`src/rtl/uart_tx.sv`:
```
// uart_tx: UART transmitter with a one-deep holding register in front of
// the shifter; frames are start, data LSB first, optional parity, stop.
module uart_tx #(
   parameter int         data_bits             = 8,
   parameter int         bit_cell_counter_bits = 4,
   parameter logic [2:0] br                    = 3'b000,
   parameter int         parity_en             = 0,
   parameter int         parity_odd            = 0,
   parameter int         stop_bits             = 1
) (
   input  logic                 sysclk,
   input  logic                 rst,
   input  logic [data_bits-1:0] TDR,
   input  logic                 tdr_loadH,
   output logic                 txd,
   output logic                 tdr_emptyH,
   output logic                 txd_busyH,
   output logic                 txd_doneH
);

   localparam int         bw       = $clog2(data_bits);
   localparam int         sw       = bit_cell_counter_bits;
   localparam logic [6:0] pre_max  = 7'((1 << br) - 1);
   localparam logic [bw-1:0] bit_max = bw'(data_bits - 1);
   localparam logic       stop_max = 1'(stop_bits - 1);
   localparam logic       odd      = 1'(parity_odd);

   typedef enum logic [2:0] {IDLE, START, DATA, PARITY, STOP} state_t;

   state_t               state;
   state_t               state_nxt;
   logic [data_bits-1:0] hold;
   logic [data_bits-1:0] shifter;
   logic                 full;
   logic                 par;
   logic [6:0]           pre;
   logic [sw-1:0]        sub;
   logic [bw-1:0]        bit_cnt;
   logic                 stop_cnt;
   logic                 tick;
   logic                 cell_end;
   logic                 last_stop;
   logic                 load;
   logic                 xfer;
   logic                 txd_nxt;

   assign tick      = (pre == pre_max);
   assign cell_end  = tick && (sub == '1);
   assign last_stop = (state == STOP) && cell_end && (stop_cnt == stop_max);
   assign load      = tdr_loadH && !full;
   assign xfer      = full && ((state == IDLE) || last_stop);

   always_ff @(posedge sysclk) begin
      if (rst) state <= IDLE;
      else     state <= state_nxt;
   end

   always_comb begin
      state_nxt = state;
      case (state)
         IDLE:    if (full) state_nxt = START;
         START:   if (cell_end) state_nxt = DATA;
         DATA: begin
            if (cell_end && (bit_cnt == bit_max))
               state_nxt = (parity_en != 0) ? PARITY : STOP;
         end
         PARITY:  if (cell_end) state_nxt = STOP;
         STOP:    if (last_stop) state_nxt = full ? START : IDLE;
         default: state_nxt = IDLE;
      endcase
   end

   // txd changes only at a cell boundary or when a frame starts from idle
   always_comb begin
      txd_nxt    = txd;
      tdr_emptyH = !full;
      txd_busyH  = (state != IDLE);
      txd_doneH  = last_stop;
      if (xfer || cell_end) begin
         case (state_nxt)
            START:   txd_nxt = 1'b0;
            DATA:    txd_nxt = (state == DATA) ? shifter[1] : shifter[0];
            PARITY:  txd_nxt = par;
            default: txd_nxt = 1'b1;
         endcase
      end
   end

   always_ff @(posedge sysclk) begin
      if (rst) begin
         txd      <= 1'b1;
         full     <= 1'b0;
         hold     <= '0;
         shifter  <= '0;
         par      <= 1'b0;
         pre      <= '0;
         sub      <= '0;
         bit_cnt  <= '0;
         stop_cnt <= 1'b0;
      end else begin
         txd <= txd_nxt;
         if (load) begin
            hold <= TDR;
            full <= 1'b1;
         end else if (xfer) begin
            full <= 1'b0;
         end
         if (xfer) begin
            shifter <= hold;
            par     <= (^hold) ^ odd;
         end else if ((state == DATA) && cell_end) begin
            shifter <= shifter >> 1;
         end
         if ((state == IDLE) || xfer) begin
            pre <= '0;
            sub <= '0;
         end else begin
            pre <= tick ? 7'd0 : pre + 7'd1;
            if (tick) sub <= sub + sw'(1);
         end
         if (state != DATA)  bit_cnt <= '0;
         else if (cell_end)  bit_cnt <= bit_cnt + bw'(1);
         if (state != STOP)  stop_cnt <= 1'b0;
         else if (cell_end)  stop_cnt <= ~stop_cnt;
      end
   end

endmodule

```
`config.mk`:
```
export PLATFORM = asap7
export DESIGN_NAME = uart_tx
export DESIGN_NICKNAME = d
export VERILOG_FILES = /design/src/rtl/uart_tx.sv
export SDC_FILE = /design/constraint.sdc
export NUM_CORES = 1
export LEC_CHECK = 0
export BUFFER_PORTS_ARGS = -buffer_cell BUFx4_ASAP7_75t_R
export CAP_MARGIN = 10
export CORE_UTILIZATION = 55
export CORNER = BC
export CTS_BUF_LIST = BUFx8_ASAP7_75t_R
export DETAILED_ROUTE_END_ITERATION = 7
export PLACE_DENSITY = 0.77
export SYNTH_ARGS = -nofsm -noshare
export SYNTH_HDL_FRONTEND = slang
export SYNTH_SLANG_ARGS = --single-unit
```
`constraint.sdc`:
```
# times in ps, capacitances in fF
create_clock -name sysclk -period 210 [get_ports sysclk]
set_input_delay 42 -clock sysclk [delete_from_list [all_inputs] [get_ports sysclk]]
set_output_delay 42 -clock sysclk [all_outputs]
set_load 2 [all_outputs]
```
# Word level (Yosys, flattened, before mapping)
# Index checks and enable logic that the tools add are counted.
[word_totals]
output_inout_bits = 4
elab_cells = 59
reg_bits = 37
[op_classes]
n_eq_ne = 11
add_sub_neg = 3
mux = 13
bitwise = 1
n_reduce_logical = 21
[ops]
columns = ["operator", "count"]
rows = [
  ["8-bit two-way mux", 2],
  ["3-bit two-way mux", 5],
  ["3-bit case mux with 5 select lines", 1],
  ["3-bit by 2-bit equality test with 1-bit output (second input constant)", 4],
  ["8-bit XOR reduction", 1],
  ["7-bit by 1-bit adder with 7-bit output (second input constant)", 1],
  ["1-bit logical AND", 7],
  ["7-bit logical NOT", 1],
  ["3-bit by 1-bit equality test with 1-bit output (second input constant)", 2],
  ["3-bit equality test (second input constant)", 2],
  ["2-bit OR reduction", 3],
  ["4-bit by 1-bit adder with 4-bit output (second input constant)", 1],
  ["4-bit equality test (second input constant)", 1],
  ["1-bit two-way mux", 4],
  ["2-bit nonzero test", 2],
  ["3-bit by 1-bit adder with 3-bit output (second input constant)", 1],
  ["3-bit logical NOT", 1],
  ["1-bit logical OR", 3],
  ["3-bit by 2-bit != test with 1-bit output (second input constant)", 1],
  ["3-bit != test (second input constant)", 1],
  ["1-bit case mux with 3 select lines", 1],
  ["3-bit nonzero test", 1],
  ["3-bit OR reduction", 1],
  ["1-bit logical NOT", 1],
  ["1-bit NOT", 1],
]

# Depth between registers and ports, before layout
# Gate-level depths: netlist of run 1.
[logic_depth]
ltp_word = 8
ltp_mapped = 8

# Worst setup path after synthesis of run 1
# OpenSTA, ideal clock, no wires.
[synth_timing]
kind = "flip-flop to flip-flop"
startpoint = "reg pre[3]"
endpoint = "reg txd"
period_less_slack_ps = 214.5
stages_incl_launch_ff = 8
setup_ps = 15.1
slack_ps = -4.5
path_buffers = 1
required_time_ps = 194.9
t_arrival_ps = 199.4
cell_sequence = "DFFHQNx1 AND4x2 AND5x2 AOI21x1 BUFx6f NAND3x1 OA21x2 AO21x1"
[synth_between]
elab_chain_len = 8
elab_cells_between_ends = 17
cone_classes = "eq/ne: 3; mux: 6; reduce/logical: 8"
[synth_rtl]
columns = ["item", "line", "rtl"]
rows = [
  ["start, declared", "36", "logic [6:0] pre;"],
  ["start signal, assigned", "118", "pre <= tick ? 7'd0 : pre + 7'd1;"],
  ["7-bit logical NOT (*)", "47", "assign tick = (pre == pre_max);"],
  ["1-bit logical AND (*)", "48", "assign cell_end = tick && (sub == '1);"],
  ["1-bit logical AND (2 in series)", "49", "assign last_stop = (state == STOP) && cell_end && (stop_cnt == stop_max);"],
  ["3-bit two-way mux", "68", "STOP: if (last_stop) state_nxt = full ? START : IDLE;"],
  ["3-bit case mux with 5 select lines", "60", "case (state)"],
  ["3-bit by 2-bit equality test with 1-bit output / 3-bit by 1-bit equality test with 1-bit output (equally long branches)", "80", "case (state_nxt)"],
  ["1-bit case mux with 3 select lines", "80", ""],
  ["end signal, assigned", "101", "txd <= txd_nxt;"],
  ["end, declared", "15", "output logic txd,"],
]
# Every way passes the cells marked *; elsewhere a longest branch is shown, timed or not.
# A chain may end at the register's enable or synchronous reset.

# Worst setup path after layout of run 1
[layout_timing]
startpoint = "reg sub[0]"
endpoint = "out txd_doneH"
[layout_between]
elab_chain_len = 4
[layout_rtl]
columns = ["item", "line", "rtl"]
rows = [
  ["start, declared", "37", "logic [sw-1:0] sub;"],
  ["start signal, assigned", "119", "if (tick) sub <= sub + sw'(1);"],
  ["4-bit equality test", "48", ""],
  ["1-bit logical AND", "48", ""],
  ["1-bit logical AND (2 in series)", "49", ""],
  ["end, declared", "18", "output logic txd_doneH"],
]
# No other way between the ends.

==> flow_summary_export.csv, run 1 <==
group,metric,value,unit
run_status,outcome,"finished, violations left",
run_status,violations,"setup timing",
sta,hold_viol,0,
sta,slew_headroom,65.85,%
route,drc,0,
sta,clock_skew,1.851,ps
place,gp_congestion,0.5383,
logic_synthesis,ys_top_cells_by_count,"DFFHQNx1 (37), NAND2x1 (20), INVx1 (15)",
cts,cts-root-buf,"BUFx8",
setup_path,r2r_cells,7,
setup_path,worstSetupPathType,"reg2out",
setup_path,r2r_end,"shifter[0]",
grt,busiest_layer,"M2",
logic_synthesis,synth.net_count,207,
grt,grt_max_degree,18,
logic_synthesis,syn_inst,196,
route,routed_wl,469,µm
logic_synthesis,synthFlopType,"DFFHQNx1",
route,vias,1825,
logic_synthesis,synth.top_cells.by_area,"DFFHQNx1 (40%), XNOR2x2 (6.5%), NAND2x1 (6.4%)",
cts,cts-hold-fix-buffers,0,
route,first_pass_iters,3,
place,hpwl,345.1,µm
min_path,holdPathEnd,"state[2]",
grt,grt_use_m3,15.73,%
setup_path,r2r_slack,2,ps
sta,period_minus_slack,210.8,ps
logic_synthesis,postSynthAreaPerCell,0.1387,µm²
place,io_buffers,14,
min_path,hp-class,"in2reg",
setup_path,start_kind,"flip-flop",
cts,cts.sinks,37,
floorplanning,die_h,9.029,µm
logic_synthesis,seq_area_frac_synth,39.70,%
logic_synthesis,synth_top_area_share,39.70,%
cts,clk_pin_slew,12,ps
floorplanning,die_area,81.52,µm²
grt,grt_pass1_wl,782,µm
logic_synthesis,synth_compound_area_share,18.03,%
finish,final_nets,243,
grt,overflow,0,
sta,hold_slack,27.33,ps
sta,max_freq,4744,MHz
finish,fill_cells,249,
logic_synthesis,yosys.area.top_type,"DFFHQNx1",
logic_synthesis,ys_ff_latch,37,
min_path,whs_path_depth,2,
power,power.density,18890,nW/µm²
setup_path,cp.required,168,ps
min_path,holdCritStartpoint,"rst",
logic_synthesis,syn_area,27.18,µm²
logic_synthesis,yosys.area_share.simple,27.68,%
floorplanning,std_cell_rows,25,
finish,diodes,0,
finish,drive_above_1_share,48.93,%
route,dr_wl_m4,32,µm
route,dr_wl_m3,236,µm
logic_synthesis,synth_cell_types,34,
logic_synthesis,synth-warning-count,1,
power,ir_worst_vdd,4.777,mV
route,wl_per_cell,1.657,µm
logic_synthesis,synthArstFlopShare,0,%
floorplanning,die_x,9.029,µm
route,postRouteAntennaNets,0,
sta,worst_pin_slew,109.3,ps
cts,cts_tree,"done",
sta,rsz0062_at_grt,"true",
flow_run,max_cap_violations,0,
cts,htreeDepth,2,
sta,fin_crit_sh,100.4,%
sta,setup_viol,1,
sta,setup_tns,-0.8038,ps
route,m2_length,185,µm
floorplanning,coreArea,47.02,µm²
cts,cts_buffer_depth,2,
cts,numCtsBuffers,5,
place,dp_cells,269,
setup_path,cp-end-kind,"output port",
logic_synthesis,synth_xor_xnor_area_share,9.442,%
power,power.leakage,23.28,nW
logic_synthesis,synth_fa_ha_area_share,0,%
sta,drv_slew,0,
setup_path,worstReg2RegStart,"sub[0]",
cts,clk_latency,36,ps
route,vias_per_cell,6.449,
floorplanning,pin_count,15,
grt,m2_usage,16.77,%
logic_synthesis,synth_most_common_cell,"DFFHQNx1",
setup_path,critPathArrivalTime,169,ps
floorplanning,initial_core_util,57.80,%
route,drt_iter0_markers,41,
setup_path,worstPathMaxFanout,4,
finish,fin_cells,283,
grt,grtUsagem4,2.344,%
sta,setup_slack,-0.8038,ps
logic_synthesis,synth_comb_area_leader,"simple AND/OR/NAND/NOR gates",
grt,grt_pass1_vias,1818,
finish,synthToLayoutAreaGrowth,21.25,%
grt,track_usage,7.674,%
final cells by class:
class | count | area, µm² | area share (%)
sequential | 37 | 10.80 | 32.79
tap | 50 | 1.458 | 4.425
clock inverter | 2 | 0.1166 | 0.3540
clock buffer | 6 | 1.050 | 3.186
inverter | 15 | 0.6561 | 1.991
timing repair buffer | 37 | 3.543 | 10.75
multi-input combinational | 136 | 15.32 | 46.50
cell usage in the layout (no fill, tap or decap), types with 2 or more instances in the layout:
cell type	n
DFFHQNx1	36
BUFx3	22
NAND2x1	19
INVx1	16
NOR2x1	13
AND2x2	13
BUFx4	13
OA21x2	12
OA211x2	11
XNOR2x2	11
AND3x1	10
OR3x1	6
BUFx8	6
XOR2x2	5
AOI21x1	4
OA22x2	4
OR4x1	3
OR2x2	3
OAI21x1	3
AND5x2	2
NAND3x1	2
OR2x4	2
OAI22x1	2
BUFx6f	2
where the power goes:
part / switching [mW] / internal, mW / total, mW
registers: 0.0104 / 0.281 / 0.292
logic: 0.0403 / 0.0633 / 0.104
clock network: 0.0945 / 0.133 / 0.227
total: 0.145 / 0.477 / 0.622
worst max-delay path by stage:
stage               cells past startpoint         end    from
global placement                        6  shifter[0]  sub[2]
finish                                  4   txd_doneH  sub[0]
global route                            4   txd_doneH  pre[1]
CTS                                     4   txd_doneH  pre[3]
detailed placement                      6  bit_cnt[2]  sub[2]
floorplan                               8         txd  pre[0]
stage by stage:
step | area [µm²] | setup slack (ps) | utilization (%) | power (mW)
finish | 32.95 | -0.8038 | 70.08 | 0.6224
global route | 32.95 | -4.750 | 70.08 | 0.6360
CTS | 32.59 | -4.974 | 69.30 | 0.6222
detailed placement | 30.94 | 7.503 | 65.80 | 0.4015
global placement | 30.94 | 12.23 | 65.80 | 0.3999
floorplan | 27.28 | 0.3053 | - | 0.3829
state kept, by name (all words and copies together) (netlist names):
register  count
hold          8
pre           7
bit_cnt       3
sub           4
state         3
shifter       8
par           1
txd           1
full          1
stop_cnt      1
critical path, cell delays in order (launching register included):
cell      delay (ps)
DFFHQNx1          43
NOR2x1            19
AND5x2            33
AND5x2            25
BUFx6f            13
per-layer routing:
layer	part of all wire (%)	vias up
M1	-	740
M2	39	999
M3	50	69
M4	6.8	17
M5	2.8	0
M6	0	0
M7	0	-
logic make-up after synthesis:
logic type | after synthesis
AOI/OAI and AO/OA | 41
xor gates and xnor gates | 16
buffers and inverters | 23
DFF | 37
and+or+nand+nor | 79
timing repair:
| action | CTS | global route |
|---|---|---|
| pin swaps | 3 | 3 |
| gates resized for setup | 3 | 1 |
| setup buffers | 3 | 3 |
| endpoints found under the setup margin | 1 | 1 |
No activity file was read; power rests on OpenSTA's default activity.
==> run 2: changes to the inputs <==
--- a/config.mk
+++ b/config.mk
@@ -5,13 +5,16 @@
 export SDC_FILE = /design/constraint.sdc
 export NUM_CORES = 1
 export LEC_CHECK = 0
+export ABC_AREA = 1
 export BUFFER_PORTS_ARGS = -buffer_cell BUFx4_ASAP7_75t_R
 export CAP_MARGIN = 10
-export CORE_UTILIZATION = 55
+export CELL_PAD_IN_SITES_DETAIL_PLACEMENT = 0
+export CELL_PAD_IN_SITES_GLOBAL_PLACEMENT = 1
+export CORE_UTILIZATION = 46
 export CORNER = BC
 export CTS_BUF_LIST = BUFx8_ASAP7_75t_R
 export DETAILED_ROUTE_END_ITERATION = 7
-export PLACE_DENSITY = 0.77
+export PLACE_DENSITY = 0.79
 export SYNTH_ARGS = -nofsm -noshare
 export SYNTH_HDL_FRONTEND = slang
 export SYNTH_SLANG_ARGS = --single-unit
==> flow_summary_export.csv, run 2 <==
group,metric,value,unit
power,ir_worst_vdd,3.511,mV
cts,cts-hold-fix-buffers,0,
grt,overflow,0,
sta,hold_slack,25.69,ps
logic_synthesis,seq_area_frac_synth,33.47,%
setup_path,start_kind,"flip-flop",
cts,clk_pin_slew,13,ps
finish,design_area,37.34,µm²
floorplanning,die_area,107.6,µm²
logic_synthesis,ys_top_cells_by_count,"DFFHQNx1 (37), INVx1 (31), NAND2x1 (27), NOR2x1 (27), AOI21x1 (19)",
finish,synthToLayoutAreaGrowth,15.83,%
setup_path,worstPathMaxFanout,3,
min_path,hp-class,"in2reg",
finish,final_cell_mix,"DFFHQNx1 (36), INVx1 (31), NAND2x1 (27), NOR2x1 (26), AOI21x1 (19)",
place,dpl_cell_area,35.62,µm²
setup_path,critical_path.most_common_cell,"NAND2x2",
place,hpwl,344.1,µm
cts,cts.sinks,37,
logic_synthesis,synth-warning-count,1,
floorplanning,die_x,10.37,µm
sta,period_minus_slack,203.1,ps
finish,diodes,0,
cts,numCtsBuffers,5,
logic_synthesis,syn_area,32.24,µm²
cts,clk_latency,36,ps
route,wl_per_cell,1.320,µm
floorplanning,die_h,10.37,µm
logic_synthesis,synth_top_area_share,33.47,%
sta,setup_tns,0,ps
grt,track_usage,5.589,%
logic_synthesis,synth.top_cells.by_area,"DFFHQNx1 (33%), NAND2x1 (7.3%), NOR2x1 (7.3%)",
sta,slew_headroom,67.74,%
power,power.leakage,24.67,nW
sta,setup_slack,6.891,ps
setup_path,critPathArrivalTime,161,ps
logic_synthesis,synthFlopType,"DFFHQNx1",
route,first_pass_iters,4,
sta,drv_slew,0,
route,routed_wl,433,µm
sta,max_freq,4923,MHz
cts,cts_buffer_depth,2,
sta,setup_viol,0,
cts,cts_tree,"done",
finish,layout_commonest_cell,"DFFHQNx1",
route,drc,0,
setup_path,worstSetupPathType,"reg2out",
setup_path,cp.required,168,ps
finish,drive_above_1_share,38.06,%
floorplanning,coreArea,67.36,µm²
logic_synthesis,ys_ff_latch,37,
setup_path,cp-end-kind,"output port",
floorplanning,std_cell_rows,30,
cts,htreeDepth,2,
finish,final_nets,278,
place,post-place-ws,5.257,ps
logic_synthesis,syn_inst,236,
logic_synthesis,synth_cell_types,31,
power,power.density,17000,nW/µm²
route,vias_per_cell,5.527,
sta,fin_crit_sh,96.72,%
floorplanning,initial_core_util,47.86,%
grt,grt_pass1_wl,787,µm
flow_run,max_cap_violations,0,
logic_synthesis,synth_most_common_cell,"DFFHQNx1",
cts,cts-root-buf,"BUFx8",
logic_synthesis,postSynthAreaPerCell,0.1366,µm²
route,drt_iter0_markers,51,
route,vias,1813,
place,gp_congestion,0.5234,
setup_path,cp_cell_sequence,"NAND2x2, NOR2x2, NAND2x2, NOR3x2, BUFx4",
logic_synthesis,synth.net_count,247,
sta,worst_pin_slew,103.2,ps
setup_path,slowest_delay,43,ps
finish,reg_top3,"hold: 8 flops, shifter: 8 flops, pre: 7 flops",
place,io_buffers,14,
power,power,0.6348,mW
sta,clock_skew,2.372,ps
logic_synthesis,yosys.area.top_type,"DFFHQNx1",
setup_path,cp_slowest_cell,"DFFHQNx1",
route,postRouteAntennaNets,0,
sta,rsz0062_at_grt,"false",
run_status,outcome,"completed",
grt,grt_max_degree,18,
logic_synthesis,synthArstFlopShare,0,%
grt,grt_pass1_vias,1828,
sta,hold_viol,0,
floorplanning,pin_count,15,
-- run 2: cell type report --
type / count / area, µm²
fill: 356 / 30.02
multi-input combinational: 157 / 18.85
clock buffer: 6 / 1.050
sequential: 37 / 10.80
inverter: 33 / 1.516
timing repair buffer: 33 / 3.208
clock inverter: 2 / 0.1604
tap: 60 / 1.750
-- run 2: per-layer routing --
metal	track usage (%)	routed length (µm)	up-vias
M1	-	-	800
M2	11.93	184	961
M3	11.33	216	39
M4	1.971	19	13
M5	1.934	12	0
M6	0	0	0
M7	0	0	-
-- run 2: where the power goes --
part	internal [mW]	total, mW	switching [mW]
clock network	0.134	0.233	0.0989
logic	0.0574	0.109	0.0513
registers	0.282	0.293	0.0109
-- run 2: critical path: cells and delay by family (launching register included) --
| kind | cells | cell delay (ps) |
|---|---|---|
| buffers and inverters | 1 | 22 |
| flip-flops | 1 | 43 |
| AND/OR/NAND/NOR | 4 | 58 |
-- run 2: path summary, 6_finish.rpt --
kind	from	endpoint	slack, ps	cells past startpoint
setup / recovery	state[1]	txd_doneH	7	5
hold / removal	rst	full	26	2
setup reg to reg	sub[1]	shifter[6]	7	8
hold reg to reg	sub[3]	sub[3]	42	1
-- run 2: logic make-up (layout without fill, tap and decap cells) --
group	after synthesis	in the layout	share of synthesized area (%)
AO/OA/AOI/OAI	43	43	15.74
XOR/XNOR	14	14	6.965
buffers and inverters	42	74	8.232
flip-flops	37	37	33.47
AND/OR/NAND/NOR	100	100	35.59
-- run 2: stage by stage --
step | cells | utilization (%)
2_1_floorplan | 236 | -
3_3_place_gp | 315 | 52.88
3_5_place_dp | 315 | 52.88
4_1_cts | 326 | 55.17
5_1_grt | 328 | 55.43
6_report | 328 | 55.43
-- run 2: what timing repair did --
action / in CTS / in global routing
endpoints found under the setup margin: 1 / 1
resized for setup: 2 / 0
pin swaps: 2 / 2
setup buffers: 4 / 2
hold endpoints to repair: 0 / 0
